[src/rtl/gain_pkg.sv]
// gain_pkg: shared types and helpers for the band gain scheduler.
//   gain_sel_t    : 2-bit gain select encoding used by config and the gain unit
//   sched_state_t : scheduler FSM states
//   sat()         : clamp a wide signed value into a signed range of wd bits
package gain_pkg;

  typedef enum logic [1:0] {
    KEEP        = 2'b00,
    REMOVE      = 2'b01,
    GAIN_UP_6dB = 2'b10,
    GAIN_DW_6dB = 2'b11
  } gain_sel_t;

  typedef enum logic [1:0] {
    IDLE = 2'd0,
    RUN  = 2'd1,
    DONE = 2'd2
  } sched_state_t;

  // Clamp x to [-2^(wd-1), 2^(wd-1)-1]. Operates on 64 bits so one function
  // serves any accumulator width up to 64; callers slice the low wd bits.
  function automatic logic signed [63:0] sat(input logic signed [63:0] x,
                                             input int wd);
    logic signed [63:0] hi;
    logic signed [63:0] lo;
    hi = (64'sd1 <<< (wd - 1)) - 64'sd1;
    lo = -(64'sd1 <<< (wd - 1));
    if (x > hi)      sat = hi;
    else if (x < lo) sat = lo;
    else             sat = x;
  endfunction

endpackage

[src/rtl/band_gain_scheduler_mul_gain.sv]
// mul_gain: combinational 2-bit-select gain unit.
//   sel  in  2       gain select (KEEP / REMOVE / +6dB / -6dB)
//   din  in  WD_IN   signed sample
//   dout out WD_OUT  signed gained sample
// +6dB is a plain left shift that wraps within WD_IN bits (not saturated).
// -6dB halves with ties rounded upward: (x+1)>>>1, computed one bit wider so
// the largest positive input cannot overflow.
module mul_gain
  import gain_pkg::*;
#(
  parameter int WD_IN  = 24,
  parameter int WD_OUT = 24
) (
  input  logic [1:0]               sel,
  input  logic signed [WD_IN-1:0]  din,
  output logic signed [WD_OUT-1:0] dout
);

  localparam logic signed [WD_IN:0] ONE = (WD_IN+1)'(1);

  logic signed [WD_IN:0]   din_ext;
  logic signed [WD_IN:0]   half_up;
  logic signed [WD_IN-1:0] res;

  always_comb begin
    din_ext = {din[WD_IN-1], din};
    half_up = (din_ext + ONE) >>> 1;
    case (gain_sel_t'(sel))
      KEEP:        res = din;
      REMOVE:      res = '0;
      GAIN_UP_6dB: res = {din[WD_IN-2:0], 1'b0};
      GAIN_DW_6dB: res = half_up[WD_IN-1:0];
      default:     res = din;
    endcase
    dout = WD_OUT'(res);
  end

endmodule

[src/rtl/band_gain_scheduler.sv]
// band_gain_scheduler: time-multiplexes one mul_gain across NUM_BANDS bands,
// accumulates the gained bands and emits one saturated mix per sample strobe.
//   clk          in   system clock
//   rst          in   synchronous active-high reset
//   cfg_we       in   write strobe for a band gain select
//   cfg_band     in   band index for the write (out-of-range ignored)
//   cfg_sel      in   gain select for the write
//   sample_valid in   one-cycle strobe, band_data valid
//   band_data    in   packed band samples, band i at [i*WD +: WD]
//   busy         out  high while bands are being sequenced (RUN)
//   out_valid    out  one-cycle strobe, out_data valid
//   out_data     out  saturated signed mix, held between strobes
//   overrun      out  one-cycle pulse when a strobe arrives during RUN
module band_gain_scheduler
  import gain_pkg::*;
#(
  parameter int NUM_BANDS = 4,
  parameter int WD        = 24,
  parameter int WD_ACC    = WD + $clog2(NUM_BANDS) + 1
) (
  input  logic                         clk,
  input  logic                         rst,
  input  logic                         cfg_we,
  input  logic [$clog2(NUM_BANDS)-1:0] cfg_band,
  input  logic [1:0]                   cfg_sel,
  input  logic                         sample_valid,
  input  logic [NUM_BANDS*WD-1:0]      band_data,
  output logic                         busy,
  output logic                         out_valid,
  output logic [WD-1:0]                out_data,
  output logic                         overrun
);

  localparam int IDX_W = $clog2(NUM_BANDS);
  localparam logic [IDX_W-1:0] LAST_IDX = IDX_W'(NUM_BANDS - 1);

  sched_state_t state_reg, state_next;

  gain_sel_t               sel_cfg_reg    [NUM_BANDS];
  gain_sel_t               sel_act_reg    [NUM_BANDS];
  logic signed [WD-1:0]    sample_buf_reg [NUM_BANDS];

  logic signed [WD_ACC-1:0] acc_reg;
  logic [IDX_W-1:0]         idx_reg;
  logic                     out_valid_reg;
  logic [WD-1:0]            out_data_reg;
  logic                     overrun_reg;

  logic                     capture;
  logic signed [WD-1:0]     gain_out;
  logic signed [63:0]       sat_full;

  // A strobe is accepted only when no frame is being sequenced.
  assign capture = sample_valid && (state_reg == IDLE || state_reg == DONE);

  // Per-band config, active-select shadow and sample buffer. The shadow is
  // loaded on capture so config writes during RUN only affect the next frame;
  // a write coincident with capture lands after the shadow copy is taken.
  for (genvar gi = 0; gi < NUM_BANDS; gi++) begin : g_band
    always_ff @(posedge clk) begin
      if (rst) begin
        sel_cfg_reg[gi]    <= KEEP;
        sel_act_reg[gi]    <= KEEP;
        sample_buf_reg[gi] <= '0;
      end else begin
        if (cfg_we && cfg_band == IDX_W'(gi)) begin
          sel_cfg_reg[gi] <= gain_sel_t'(cfg_sel);
        end
        if (capture) begin
          sel_act_reg[gi]    <= sel_cfg_reg[gi];
          sample_buf_reg[gi] <= band_data[gi*WD +: WD];
        end
      end
    end
  end

  // Shared gain unit, steered by the band index.
  mul_gain #(
    .WD_IN  (WD),
    .WD_OUT (WD)
  ) u_mul_gain (
    .sel  (sel_act_reg[idx_reg]),
    .din  (sample_buf_reg[idx_reg]),
    .dout (gain_out)
  );

  // FSM: state register
  always_ff @(posedge clk) begin
    if (rst) state_reg <= IDLE;
    else     state_reg <= state_next;
  end

  // FSM: next-state logic
  always_comb begin
    state_next = state_reg;
    case (state_reg)
      IDLE:    if (sample_valid) state_next = RUN;
      RUN:     if (idx_reg == LAST_IDX) state_next = DONE;
      DONE:    state_next = sample_valid ? RUN : IDLE;
      default: state_next = IDLE;
    endcase
  end

  // FSM: outputs
  always_comb begin
    busy = (state_reg == RUN);
  end

  always_comb begin
    sat_full = sat(64'(acc_reg), WD);
  end

  // Datapath: accumulate one band per RUN cycle; publish the mix from DONE.
  always_ff @(posedge clk) begin
    if (rst) begin
      acc_reg       <= '0;
      idx_reg       <= '0;
      out_valid_reg <= 1'b0;
      out_data_reg  <= '0;
      overrun_reg   <= 1'b0;
    end else begin
      out_valid_reg <= (state_reg == DONE);
      overrun_reg   <= sample_valid && (state_reg == RUN);
      if (state_reg == DONE) begin
        out_data_reg <= sat_full[WD-1:0];
      end
      if (capture) begin
        acc_reg <= '0;
        idx_reg <= '0;
      end else if (state_reg == RUN) begin
        acc_reg <= acc_reg + WD_ACC'(gain_out);
        idx_reg <= idx_reg + 1'b1;
      end
    end
  end

  assign out_valid = out_valid_reg;
  assign out_data  = out_data_reg;
  assign overrun   = overrun_reg;

endmodule

[config.mk]
export PLATFORM = asap7
export DESIGN_NAME = band_gain_scheduler
export DESIGN_NICKNAME = d
export VERILOG_FILES = /design/src/rtl/gain_pkg.sv /design/src/rtl/band_gain_scheduler_mul_gain.sv /design/src/rtl/band_gain_scheduler.sv
export SDC_FILE = /design/constraint.sdc
export NUM_CORES = 1
export LEC_CHECK = 0
export ABC_AREA = 1
export BUFFER_PORTS_ARGS = -buffer_cell BUFx2_ASAP7_75t_R
export CAP_MARGIN = 10
export CORE_MARGIN = 1
export CORE_UTILIZATION = 35
export CORNER = WC
export CTS_BUF_LIST = BUFx8_ASAP7_75t_R
export CTS_CLUSTER_SIZE = 24
export DETAILED_ROUTE_END_ITERATION = 16
export MAX_ROUTING_LAYER = M5
export SETUP_SLACK_MARGIN = 20.0
export SLEW_MARGIN = 20
export SYNTH_ARGS = -nofsm -noshare
export SYNTH_HDL_FRONTEND = slang
export SYNTH_SLANG_ARGS = --single-unit
[constraint.sdc]
# times in ps, capacitances in fF
create_clock -name clk -period 842 [get_ports clk]
set_input_delay 168.4 -clock clk [delete_from_list [all_inputs] [get_ports clk]]
set_output_delay 168.4 -clock clk [all_outputs]
set_load 1 [all_outputs]
==> results of run 1 <==
logic make-up after synthesis:
family / Yosys count / share of synthesized area (%)
compound gates: 487 / 34.3
xor+xnor: 36 / 3.54
fa+ha+maj: 3 / 0.285
buf+inv: 325 / 11.3
flops: 171 / 30.5
simple gates: 347 / 20.1
per-layer routing:
| layer | up-vias | global-route usage (%) | part of all wire, % |
|---|---|---|---|
| M3 | 415 | 16.9 | 51 |
| M7 | - | - | 0 |
| M2 | 6346 | 18.3 | 41 |
| M4 | 97 | 2.16 | 5.5 |
| M6 | 0 | - | 0 |
| M1 | 4876 | - | - |
| M5 | 0 | 1.93 | 2.6 |
report_power, final:
part	internal, mW	switching (mW)
Clock	0.0664	0.0801
Combinational	0.0562	0.0725
Sequential	0.205	0.0102
Total	0.327	0.163
worst max-delay path: cells and delay by family (launching register included):
family	cells	cell delay (ps)
AO/OA/AOI/OAI	4	90
XOR/XNOR	2	119
buffers and inverters	3	114
flip-flops	1	137
AND/OR/NAND/NOR	11	328
synthesized netlist by cell type:
library cell | instances | area, sq um
XNOR2x2 | 5 | 0.802
INVx8 | 1 | 0.146
OAI21x1 | 103 | 12.0
INVx4 | 1 | 0.0875
NAND2x1 | 84 | 7.35
OR2x2 | 7 | 0.612
NAND2x2 | 8 | 1.17
INVx2 | 4 | 0.233
BUFx3 | 6 | 0.525
BUFx4 | 1 | 0.102
MAJx2 | 2 | 0.262
BUFx2 | 50 | 3.65
NAND3x1 | 9 | 1.44
OAI22x1 | 28 | 4.08
INVx1 | 248 | 10.8
BUFx4f | 3 | 0.350
AND3x1 | 18 | 1.57
OA21x2 | 32 | 3.27
FAx1 | 1 | 0.204
AOI21x1 | 101 | 11.8
AOI22x1 | 6 | 0.875
BUFx6f | 3 | 0.437
NOR2x1 | 180 | 15.7
OA211x2 | 1 | 0.117
AND2x4 | 1 | 0.146
AO22x1 | 109 | 14.3
NOR3x1 | 6 | 0.962
AO21x1 | 96 | 8.40
DFFHQNx1 | 171 | 49.9
AO32x1 | 8 | 0.933
NOR2x2 | 8 | 1.17
OR3x1 | 6 | 0.525
BUFx12f | 8 | 2.10
OA22x2 | 3 | 0.437
AND4x1 | 1 | 0.102
NAND3x2 | 2 | 0.583
XNOR2x1 | 1 | 0.175
AND2x2 | 17 | 1.49
XOR2x2 | 30 | 4.81
area by class of cell:
cell class              count  area (sq um)  area share [%]
clock buffers              18          3.15            1.66
clock inverters            14          2.64            1.39
inverters                 254          11.5            6.06
multi-input cells         873          97.0            51.1
flip-flops and latches    171          49.9            26.3
well taps                 158          4.61            2.42
repair buffers            248          21.1            11.1
repair inverters            1        0.0875          0.0460
final timing paths:
kind / end / depth (start not counted) / startpoint
worst max register to register: acc_reg[22] / 20 / register
worst min register to register: sel_act_reg[3][0] / 2 / sel_cfg_reg[3][0]
worst min-delay path: sel_act_reg[3][0] / 2 / sel_cfg_reg[3][0]
worst max-delay path: acc_reg[22] / 20 / register
what timing repair did:
action                     4_1_cts  5_1_grt
pin swaps                        8       76
cloned                           1        2
hold buffers                     0        0
gates resized for setup         20       63
setup endpoints to repair       15       15
setup buffers                   13       44
==> results by group, run 1 <==
Logic synthesis
  • Net Count, Synth: 1474
  • Avg Cell Area, Syn: 0.120 sq um
  • Syn Inst Count: 1369
  • Flops & latches, synth: 171
  • Sequential element share of the synthesized area: 30.5%
  • Mapped cell area: 164 sq um
  • Unique masters post-synth: 39
  • YS warnings: 1

Drt
  • Avg WL per Cell: 2.15 um
  • Final antenna-violating net count: 0
  • Vias/cell: 6.76
  • DR vias: 11700
  • WL M2: 1.53 mm
  • Final wirelength: 3.73 mm
  • Detailed Route Iter0 Violations: 192
  • WL M4: 205 um
  • DRT Pass-1 Iters: 4
  • Remaining DRCs: 0
  • M3 Wirelength: 1.90 mm

Placed design
  • GPL Wtd Cong: 0.628
  • Hpwl dp: 2.99 mm
  • Placement Setup Slack: -5.44 ps
  • Placed cell area: 176 sq um
  • Port bufs: 130
  • Placed Instances: 1643

Finish
  • Fraction of layout cells with a size suffix above 1: 28.2%
  • Max FFs per register: 96
  • Final Util: 41.4%
  • Ant diodes: 0
  • Layout Nets: 1671
  • Non-Filler Instances: 1737
  • Post-route cell area: 190 sq um
  • Commonest cells after routing, fill and taps aside: INVx1, BUFx2, DFFHQNx1
  • Most common cell after layout, fill and taps aside: INVx1
  • Area growth syn-to-layout: 16.1%
  • Fillers: 2325

Worst setup path
  • Critical path arrival: 895 ps
  • CP max FO: 8
  • Crit path largest cell delay: 137 ps
  • CP Class: register to register
  • CP max-delay cell: DFFHQNx3
  • Critical path cell sequence: INVx6 > BUFx12f > NOR2x1 > NOR2x1 > NOR2x1 > NAND2x1 > NOR2x2 > BUFx6f > NAND3x2 > XOR2x2 > OAI21x1 > XOR2x2 > NOR2x2 > NAND2x1 > AOI21x1 > NOR2x1 > NOR2x1 > NOR2x1 > AOI21x1 > AOI21x1
  • CP startpoint kind: register
  • CP required: 917 ps
  • Top cell by count, worst path: NOR2x1
  • R2R setup slack: 22 ps
  • CP Capture Type: register

GRT
  • Total GRT Usage: 10.6%
  • Vias in the first global route: 11100
  • First-pass GRT wire length: 5.78 mm
  • Largest net degree at the start of global routing: 66
  • Aggregate global routing overflow: 0

Pwr
  • Pwr/cell area: 2590 nW/um^2
  • Leakage: 2430 nW
  • VDD IR max: 0.00114 V
  • Total power: 0.493 mW

STA
  • Unrepaired setup endpoints after global routing: true
  • Setup TNS: 0 ps
  • Fmax: 1220 MHz
  • Clk_skew: 9.72 ps
  • Worst-margin pin slew: 217 ps
  • Final period utilization: 97.3%
  • WHS: 91.2 ps
  • Final Hold Vio Count: 0
  • Slew Limit Fails: 0
  • Tmin final: 820 ps
  • Max_slew headroom: 32.1%
  • Setup-failing EPs final: 0
  • Final setup margin: 22.5 ps

Floorplan
  • Initial Util: 35.6%
  • Die Area: 558 sq um
  • Die Y: 23.6 um
  • Die Wd: 23.6 um
  • Core Rows: 79
  • IO Count: 131
  • Core area: 460 sq um

Clock network
  • Root Buffer Master: BUFx8
  • Inserted Clock Buffers: 17
  • Worst skew pair latency: 100 ps
  • Max H-tree Level: 4
  • Clock sink count: 171
  • CTS tree: built
  • Worst-path clk slew: 28 ps
  • Clk buf depth: 2

Job
  • MaxCap Viol Count: 0

Run status
  • Status: completed

Worst hold path
  • Worst Hold Class: register to register
(Power assumes the default switching activity.)
==> run 2, diff against run 1 <==
Settings changed: PLACE_DENSITY from default to 0.61.
==> run 2 against run 1 <==
Clock skew up 2.5 ps. Wire length down 7.2%. Clock power about the same. Final area up 0.65%. Count of clock-buffer cells in the layout unchanged. Combinational power about the same. Fmax down 0.32%. Power down 0.23%. Critical path type unchanged. Via count down 1.0%. Global-route usage down 0.71 points. Sequential power about the same. Largest cell class unchanged. Register-to-register slack worse by 3 ps. Largest power group unchanged.
==> results by group, run 2 (same netlist as run 1, synthesis figures left out) <==
GRT
  • Total GRT Usage: 9.84% (was 10.6%)
  • Largest net degree at the start of global routing: 104 (was 66)
  • Vias in the first global route: 10800 (was 11100)
  • Aggregate global routing overflow: 0 (unchanged)
  • First-pass GRT wire length: 5.48 mm (was 5.78 mm)

Worst setup path
  • CP max-delay cell: DFFHQNx3 (unchanged)
  • CP required: 917 ps (about the same)
  • CP Class: register to register (unchanged)
  • Worst R2R End: acc_reg[16] (was acc_reg[22])
  • CP startpoint kind: register (unchanged)
  • CP max FO: 11 (was 8)
  • Top delay family on crit path: simple AND/OR/NAND/NOR gates (unchanged)
  • Crit path largest cell delay: 132 ps (was 137 ps)
  • R2R setup slack: 20 ps (was 22 ps)
  • Critical path arrival: 897 ps (was 895 ps)
  • Critical path cell sequence: BUFx2 > BUFx8 > OAI21x1 > NOR2x1 > NOR2x2 > NAND2x1 > NOR2x2 > NAND3x2 > BUFx6f > OAI21x1 > AOI21x1 > NOR2x1 > INVx1 > NAND2x1 > NOR2x1 > NAND2x1 > NOR2x1 > NAND2x1 > NAND2x2 > XOR2x2 > OA21x2 (was INVx6 > BUFx12f > NOR2x1 > NOR2x1 > NOR2x1 > NAND2x1 > NOR2x2 > BUFx6f > NAND3x2 > XOR2x2 > OAI21x1 > XOR2x2 > NOR2x2 > NAND2x1 > AOI21x1 > NOR2x1 > NOR2x1 > NOR2x1 > AOI21x1 > AOI21x1)
  • Worst R2R Path Depth: 21 (was 20)
  • CP Capture Type: register (unchanged)
  • Buffers and inverters on the worst path: 4 (was 3)

Placed design
  • Hpwl dp: 2.73 mm (was 2.99 mm)
  • Placement Setup Slack: -8.48 ps (was -5.44 ps)
  • Placed cell area: 176 sq um (about the same)
  • GPL Wtd Cong: 0.621 (was 0.628)
  • Port bufs: 130 (unchanged)

Floorplan
  • Die Area: 558 sq um (unchanged)
  • Core area: 460 sq um (unchanged)
  • IO Count: 131 (unchanged)
  • Die Wd: 23.6 um (unchanged)
  • Initial Util: 35.6% (unchanged)
  • Die Y: 23.6 um (unchanged)
  • Core Rows: 79 (unchanged)

Clock network
  • CTS tree: built (unchanged)
  • Post-CTS Hold Fix Bufs: 0 (unchanged)
  • Max H-tree Level: 4 (unchanged)
  • Worst skew pair latency: 102 ps (was 100 ps)
  • Clock sink count: 171 (unchanged)
  • Root Buffer Master: BUFx8 (unchanged)
  • Inserted Clock Buffers: 17 (unchanged)
  • Clk buf depth: 2 (unchanged)
  • Worst-path clk slew: 29 ps (was 28 ps)

STA
  • Final Hold Vio Count: 0 (unchanged)
  • Clk_skew: 12.2 ps (was 9.72 ps)
  • Fmax: 1220 MHz (about the same)
  • Final period utilization: 97.6% (was 97.3%)
  • Tmin final: 822 ps (was 820 ps)
  • Unrepaired setup endpoints after global routing: true (unchanged)
  • Max_slew headroom: 27.0% (was 32.1%)
  • Setup-failing EPs final: 0 (unchanged)
  • Worst-margin pin slew: 234 ps (was 217 ps)
  • Slew Limit Fails: 0 (unchanged)
  • Final setup margin: 19.8 ps (was 22.5 ps)

Pwr
  • Comb pwr share: 26.6% (was 26.5%)
  • Leakage: 2470 nW (was 2430 nW)
  • Total power: 0.492 mW (was 0.493 mW)
  • Power share of the clock group: 29.6% (was 29.8%)
  • VDD IR max: 0.00109 V (was 0.00114 V)
  • Reg power frac: 43.8% (was 43.7%)
  • Pwr/cell area: 2570 nW/um^2 (was 2590 nW/um^2)
  • Int Power: 0.329 mW (was 0.327 mW)
  • Sw power: 0.160 mW (was 0.163 mW)
  • Sw frac: 32.6% (was 33.0%)

Drt
  • Final antenna-violating net count: 0 (unchanged)
  • Final wirelength: 3.47 mm (was 3.73 mm)
  • Vias/cell: 6.64 (was 6.76)
  • Detailed Route Iter0 Violations: 154 (was 192)
  • WL M4: 161 um (was 205 um)
  • DR vias: 11600 (was 11700)
  • WL M2: 1.58 mm (was 1.53 mm)
  • Remaining DRCs: 0 (unchanged)
  • DRT Pass-1 Iters: 4 (unchanged)
  • Avg WL per Cell: 1.98 um (was 2.15 um)
  • M3 Wirelength: 1.63 mm (was 1.90 mm)

Finish
  • Area growth syn-to-layout: 16.9% (was 16.1%)
  • Ant diodes: 0 (unchanged)
  • Max FFs per register: 96 (unchanged)
  • Layout Nets: 1682 (was 1671)
  • Register Area: 49.9 sq um (unchanged)
  • Fillers: 2303 (was 2325)
  • Post-route cell area: 191 sq um (was 190 sq um)
  • Commonest cells after routing, fill and taps aside: INVx1, BUFx2, DFFHQNx1 (unchanged)
  • Fraction of layout cells with a size suffix above 1: 28.4% (was 28.2%)
  • Area taken by multi-input logic gates: 96.9 sq um (was 97.0 sq um)
  • Most common cell after layout, fill and taps aside: INVx1 (unchanged)

Worst hold path
  • Worst Hold Class: register to register (unchanged)
  • Hold-critical path depth: 2 (unchanged)
  • Hold Startpoint: sel_cfg_reg[2][0] (was sel_cfg_reg[3][0])
  • Worst Hold End: sel_act_reg[2][0] (was sel_act_reg[3][0])

Job
  • MaxCap Viol Count: 0 (unchanged)

Run status
  • Status: completed (unchanged)
## run 2: changes by cell type in the layout (fill, tap and decap cells not counted), moves of 2 or more
cell	before	now
NOR2x1	166	160
BUFx6f	14	12
BUFx2	207	217
NAND2x1	74	78
INVx1	237	240
BUFx12f	5	10
NOR2x2	22	28
BUFx4f	5	1
NAND2x2	18	14
INVx2	14	12
## run 2: tightest hold or removal path, stage by stage (launching register included)
cell,delay [ps]
DFFHQNx1,74
INVx1,17
AO22x1,33
## run 2: metrics by stage
| stage | std cells | util [%] | hold WS (ps) | TNS (ps) |
|---|---|---|---|---|
| floorplan | 1369 | - | 93.6 | 0 |
| global placement | 1639 | 38.1 | 94.8 | -5.29 |
| detailed placement | 1641 | 38.2 | 94.5 | -43.8 |
| CTS | 1709 | 40.4 | 91.6 | 0 |
| global route | 1748 | 41.6 | 86.7 | -7.49 |
| finish | 1748 | 41.6 | 91.8 | 0 |
## run 2: timing repair
item / 4_1_cts / 5_1_grt
endpoints found under the hold margin: 0 / 0
resized for setup: 30 / 56
cloned: 3 / 2
endpoints found under the setup margin: 14 / 16
setup buffers: 33 / 38
pin swaps: 38 / 91
## run 2: worst max-delay path by stage
stage,end,cells after the start,startpoint
CTS,acc_reg[26],21,register
finish,acc_reg[16],21,register
global placement,acc_reg[26],20,register
global route,acc_reg[16],21,register
detailed placement,acc_reg[26],22,register
floorplan,acc_reg[16],20,register
## run 2: metal layers
layer	part of all wire, %	GRT usage (%)	vias up
M7	0	-	-
M6	0	-	0
M5	2.6	1.97	0
M4	4.6	1.90	73
M3	47	14.3	398
M2	46	18.8	6243
M1	-	-	4899
## run 2: layout make-up
type	count	share of cell area (%)
well taps	158	2.41
flip-flops and latches	171	26.1
clock inverters	14	1.36
clock buffers	18	1.65
inverters	254	6.00
repair inverters	1	0.0610
repair buffers	259	11.8
multi-input cells	873	50.6
## run 2: power by group through the flow
stage	logic, mW	clock network, mW	registers [mW]
after CTS	0.123	0.149	0.215
after floorplan	0.102	0	0.220
final	0.131	0.146	0.215
after detailed placement	0.117	0	0.222
after global placement	0.116	0	0.222
after global routing	0.138	0.155	0.216
==> run 3, diff against run 2 <==
Settings changed: CTS_BUF_LIST BUFx8_ASAP7_75t_R to BUFx4_ASAP7_75t_R BUFx8_ASAP7_75t_R, PLACE_DENSITY 0.61 to default, PLACE_DENSITY_LB_ADDON from default to 0.15.
==> run 3 against run 2 <==
Wire length rose by 9.9%. Critical path depth decreased by 3. Power decreased by 2.7%. Highest routed layer unchanged. Register-to-register slack better by 18 ps. Largest power group unchanged. Via count down 0.68%. Worst setup slack improved by 18 ps. Clock power down 8%. Clock skew down 4.8 ps.
==> results by group, run 3 (same netlist as run 1, synthesis figures left out) <==
Run status
  • Status: completed (unchanged)

Worst setup path
  • Worst R2R Path Depth: 18 (was 21)
  • CP Class: register to register (unchanged)
  • CP Capture Type: register (unchanged)
  • R2R setup slack: 38 ps (was 20 ps)
  • WP depth: 18 (was 21)
  • Critical path arrival: 882 ps (was 897 ps)
  • CP startpoint kind: register (unchanged)
  • Critical path cell sequence: BUFx6f > INVx8 > AO21x1 > NOR2x1 > NOR2x2 > NOR2x2 > BUFx2 > AO22x1 > AOI21x1 > XNOR2x2 > INVx1 > OAI21x1 > NOR2x1 > NAND2x1 > AOI21x1 > NOR2x1 > XOR2x2 > OA21x2 (was BUFx2 > BUFx8 > OAI21x1 > NOR2x1 > NOR2x2 > NAND2x1 > NOR2x2 > NAND3x2 > BUFx6f > OAI21x1 > AOI21x1 > NOR2x1 > INVx1 > NAND2x1 > NOR2x1 > NAND2x1 > NOR2x1 > NAND2x1 > NAND2x2 > XOR2x2 > OA21x2)
  • Top cell by count, worst path: NOR2x1
  • CP required: 920 ps (was 917 ps)
  • CP max FO: 8 (was 11)
  • Top delay family on crit path: compound AO/OA/AOI/OAI gates (was simple AND/OR/NAND/NOR gates)
  • Crit path largest cell delay: 114 ps (was 132 ps)
  • Buffers and inverters on the worst path: 4 (unchanged)
  • CP max-delay cell: DFFHQNx3 (unchanged)

Pwr
  • Pwr/cell area: 2550 nW/um^2 (was 2570 nW/um^2)
  • VDD IR max: 0.00116 V (was 0.00109 V)
  • Leakage: 2380 nW (was 2470 nW)

STA
  • Final Hold Vio Count: 0 (unchanged)
  • Unrepaired setup endpoints after global routing: true (unchanged)
  • Tmin final: 804 ps (was 822 ps)
  • Setup TNS: 0 ps (unchanged)
  • Final period utilization: 95.5% (was 97.6%)
  • Fmax: 1240 MHz (was 1220 MHz)
  • Max_slew headroom: 29.7% (was 27.0%)
  • Setup-failing EPs final: 0 (unchanged)
  • Clk_skew: 7.42 ps (was 12.2 ps)
  • Worst-margin pin slew: 225 ps (was 234 ps)
  • Slew Limit Fails: 0 (unchanged)

Floorplan
  • Die Wd: 23.6 um (unchanged)
  • Core area: 460 sq um (unchanged)
  • Die Y: 23.6 um (unchanged)
  • Core Rows: 79 (unchanged)
  • IO Count: 131 (unchanged)
  • Initial Util: 35.6% (unchanged)
  • Die Area: 558 sq um (unchanged)

Finish
  • Ant diodes: 0 (unchanged)
  • Fillers: 2418 (was 2303)
  • Layout Nets: 1663 (was 1682)
  • Max FFs per register: 96 (unchanged)
  • Most common cell after layout, fill and taps aside: INVx1 (unchanged)
  • Final Util: 40.8% (was 41.6%)
  • Fraction of layout cells with a size suffix above 1: 27.3% (was 28.4%)
  • Commonest cells after routing, fill and taps aside: INVx1, BUFx2, DFFHQNx1 (unchanged)
  • Area taken by multi-input logic gates: 96.8 sq um (was 96.9 sq um)
  • Register Area: 49.9 sq um (unchanged)
  • Area growth syn-to-layout: 14.5% (was 16.9%)

Drt
  • Remaining DRCs: 0 (unchanged)
  • Vias/cell: 6.67 (was 6.64)
  • WL M4: 180 um (was 161 um)
  • Final wirelength: 3.81 mm (was 3.47 mm)
  • M3 Wirelength: 1.89 mm (was 1.63 mm)
  • Final antenna-violating net count: 0 (unchanged)
  • DR vias: 11500 (was 11600)
  • Detailed Route Iter0 Violations: 165 (was 154)
  • DRT Pass-1 Iters: 3 (was 4)
  • WL M2: 1.64 mm (was 1.58 mm)
  • Avg WL per Cell: 2.20 um (was 1.98 um)

GRT
  • First-pass GRT wire length: 5.84 mm (was 5.48 mm)
  • Vias in the first global route: 11000 (was 10800)
  • Largest net degree at the start of global routing: 97 (was 104)
  • Total GRT Usage: 10.9% (was 9.84%)
  • Aggregate global routing overflow: 0 (unchanged)

Clock network
  • Worst skew pair latency: 98 ps (was 102 ps)
  • CTS tree: built (unchanged)
  • Max H-tree Level: 4 (unchanged)
  • Inserted Clock Buffers: 17 (unchanged)
  • Clk buf depth: 2 (unchanged)
  • Worst-path clk slew: 25 ps (was 29 ps)
  • Clock sink count: 171 (unchanged)
  • Root Buffer Master: BUFx8 (unchanged)

Worst hold path
  • Worst Hold Class: register to register (unchanged)
  • Hold-critical path depth: 2 (unchanged)

Job
  • MaxCap Viol Count: 0 (unchanged)

Placed design
  • GPL Wtd Cong: 0.632 (was 0.621)
  • Port bufs: 130 (unchanged)
  • Hpwl dp: 3.04 mm (was 2.73 mm)
[run 3: worst paths after layout]
check                         start                end
hold reg to reg   sel_cfg_reg[3][1]  sel_act_reg[3][1]
setup / recovery           register        acc_reg[14]
hold / removal    sel_cfg_reg[3][1]  sel_act_reg[3][1]
setup reg to reg           register        acc_reg[14]
[run 3: layout make-up]
class	instances	area share (%)
Clock buffer	20	1.83
Clock inverter	11	0.560
Inverter	254	6.13
Multi-Input combinational cell	873	51.6
Sequential cell	171	26.6
Tap cell	158	2.46
Timing Repair Buffer	240	10.7
Timing Repair inverter	1	0.0467
[run 3: report_power, final]
group	internal (mW)	total [mW]	switching, mW
sequential	0.205	0.216	0.0101
clock	0.0655	0.135	0.0691
combinational	0.0548	0.128	0.0712
total	0.325	0.478	0.150
[run 3: worst reg2reg max path: stages (launching register included)]
cell	delay (ps)
DFFHQNx3	114
BUFx6f	42
INVx8	21
AO21x1	43
NOR2x1	28
NOR2x2	37
NOR2x2	39
BUFx2	52
AO22x1	52
AOI21x1	36
XNOR2x2	70
INVx1	20
OAI21x1	26
NOR2x1	23
NAND2x1	21
AOI21x1	34
NOR2x1	37
XOR2x2	57
OA21x2	31
[run 3: stage by stage]
| step | hold WS [ps] | cells | power, mW | setup WS [ps] | cell area, sq um |
|---|---|---|---|---|---|
| 3_5_place_dp | 95.0 | 1645 | 0.341 | 3.76 | 175 |
| 3_3_place_gp | 93.7 | 1645 | 0.341 | 6.20 | 175 |
| 2_1_floorplan | 93.6 | 1369 | 0.321 | 25.5 | 164 |
| 4_1_cts | 91.3 | 1681 | 0.473 | 20.9 | 181 |
| 6_report | 90.8 | 1728 | 0.478 | 38.0 | 187 |
| 5_1_grt | 90.5 | 1728 | 0.496 | 1.91 | 187 |
[run 3: layer usage]
layer / part of all wire (%) / GRT usage [%] / up-vias
M6: 0 / - / 0
M7: 0 / - / -
M2: 43 / 19.2 / 6220
M4: 4.7 / 2.23 / 95
M1: - / - / 4858
M5: 2.6 / 2.17 / 0
M3: 50 / 17.1 / 361
[run 3: what timing repair did]
action,4_1_cts,5_1_grt
gates resized for setup,11,54
setup endpoints to repair,13,16
setup buffers,5,40
pin swaps,2,76
gates cloned,0,3
hold buffers,0,0
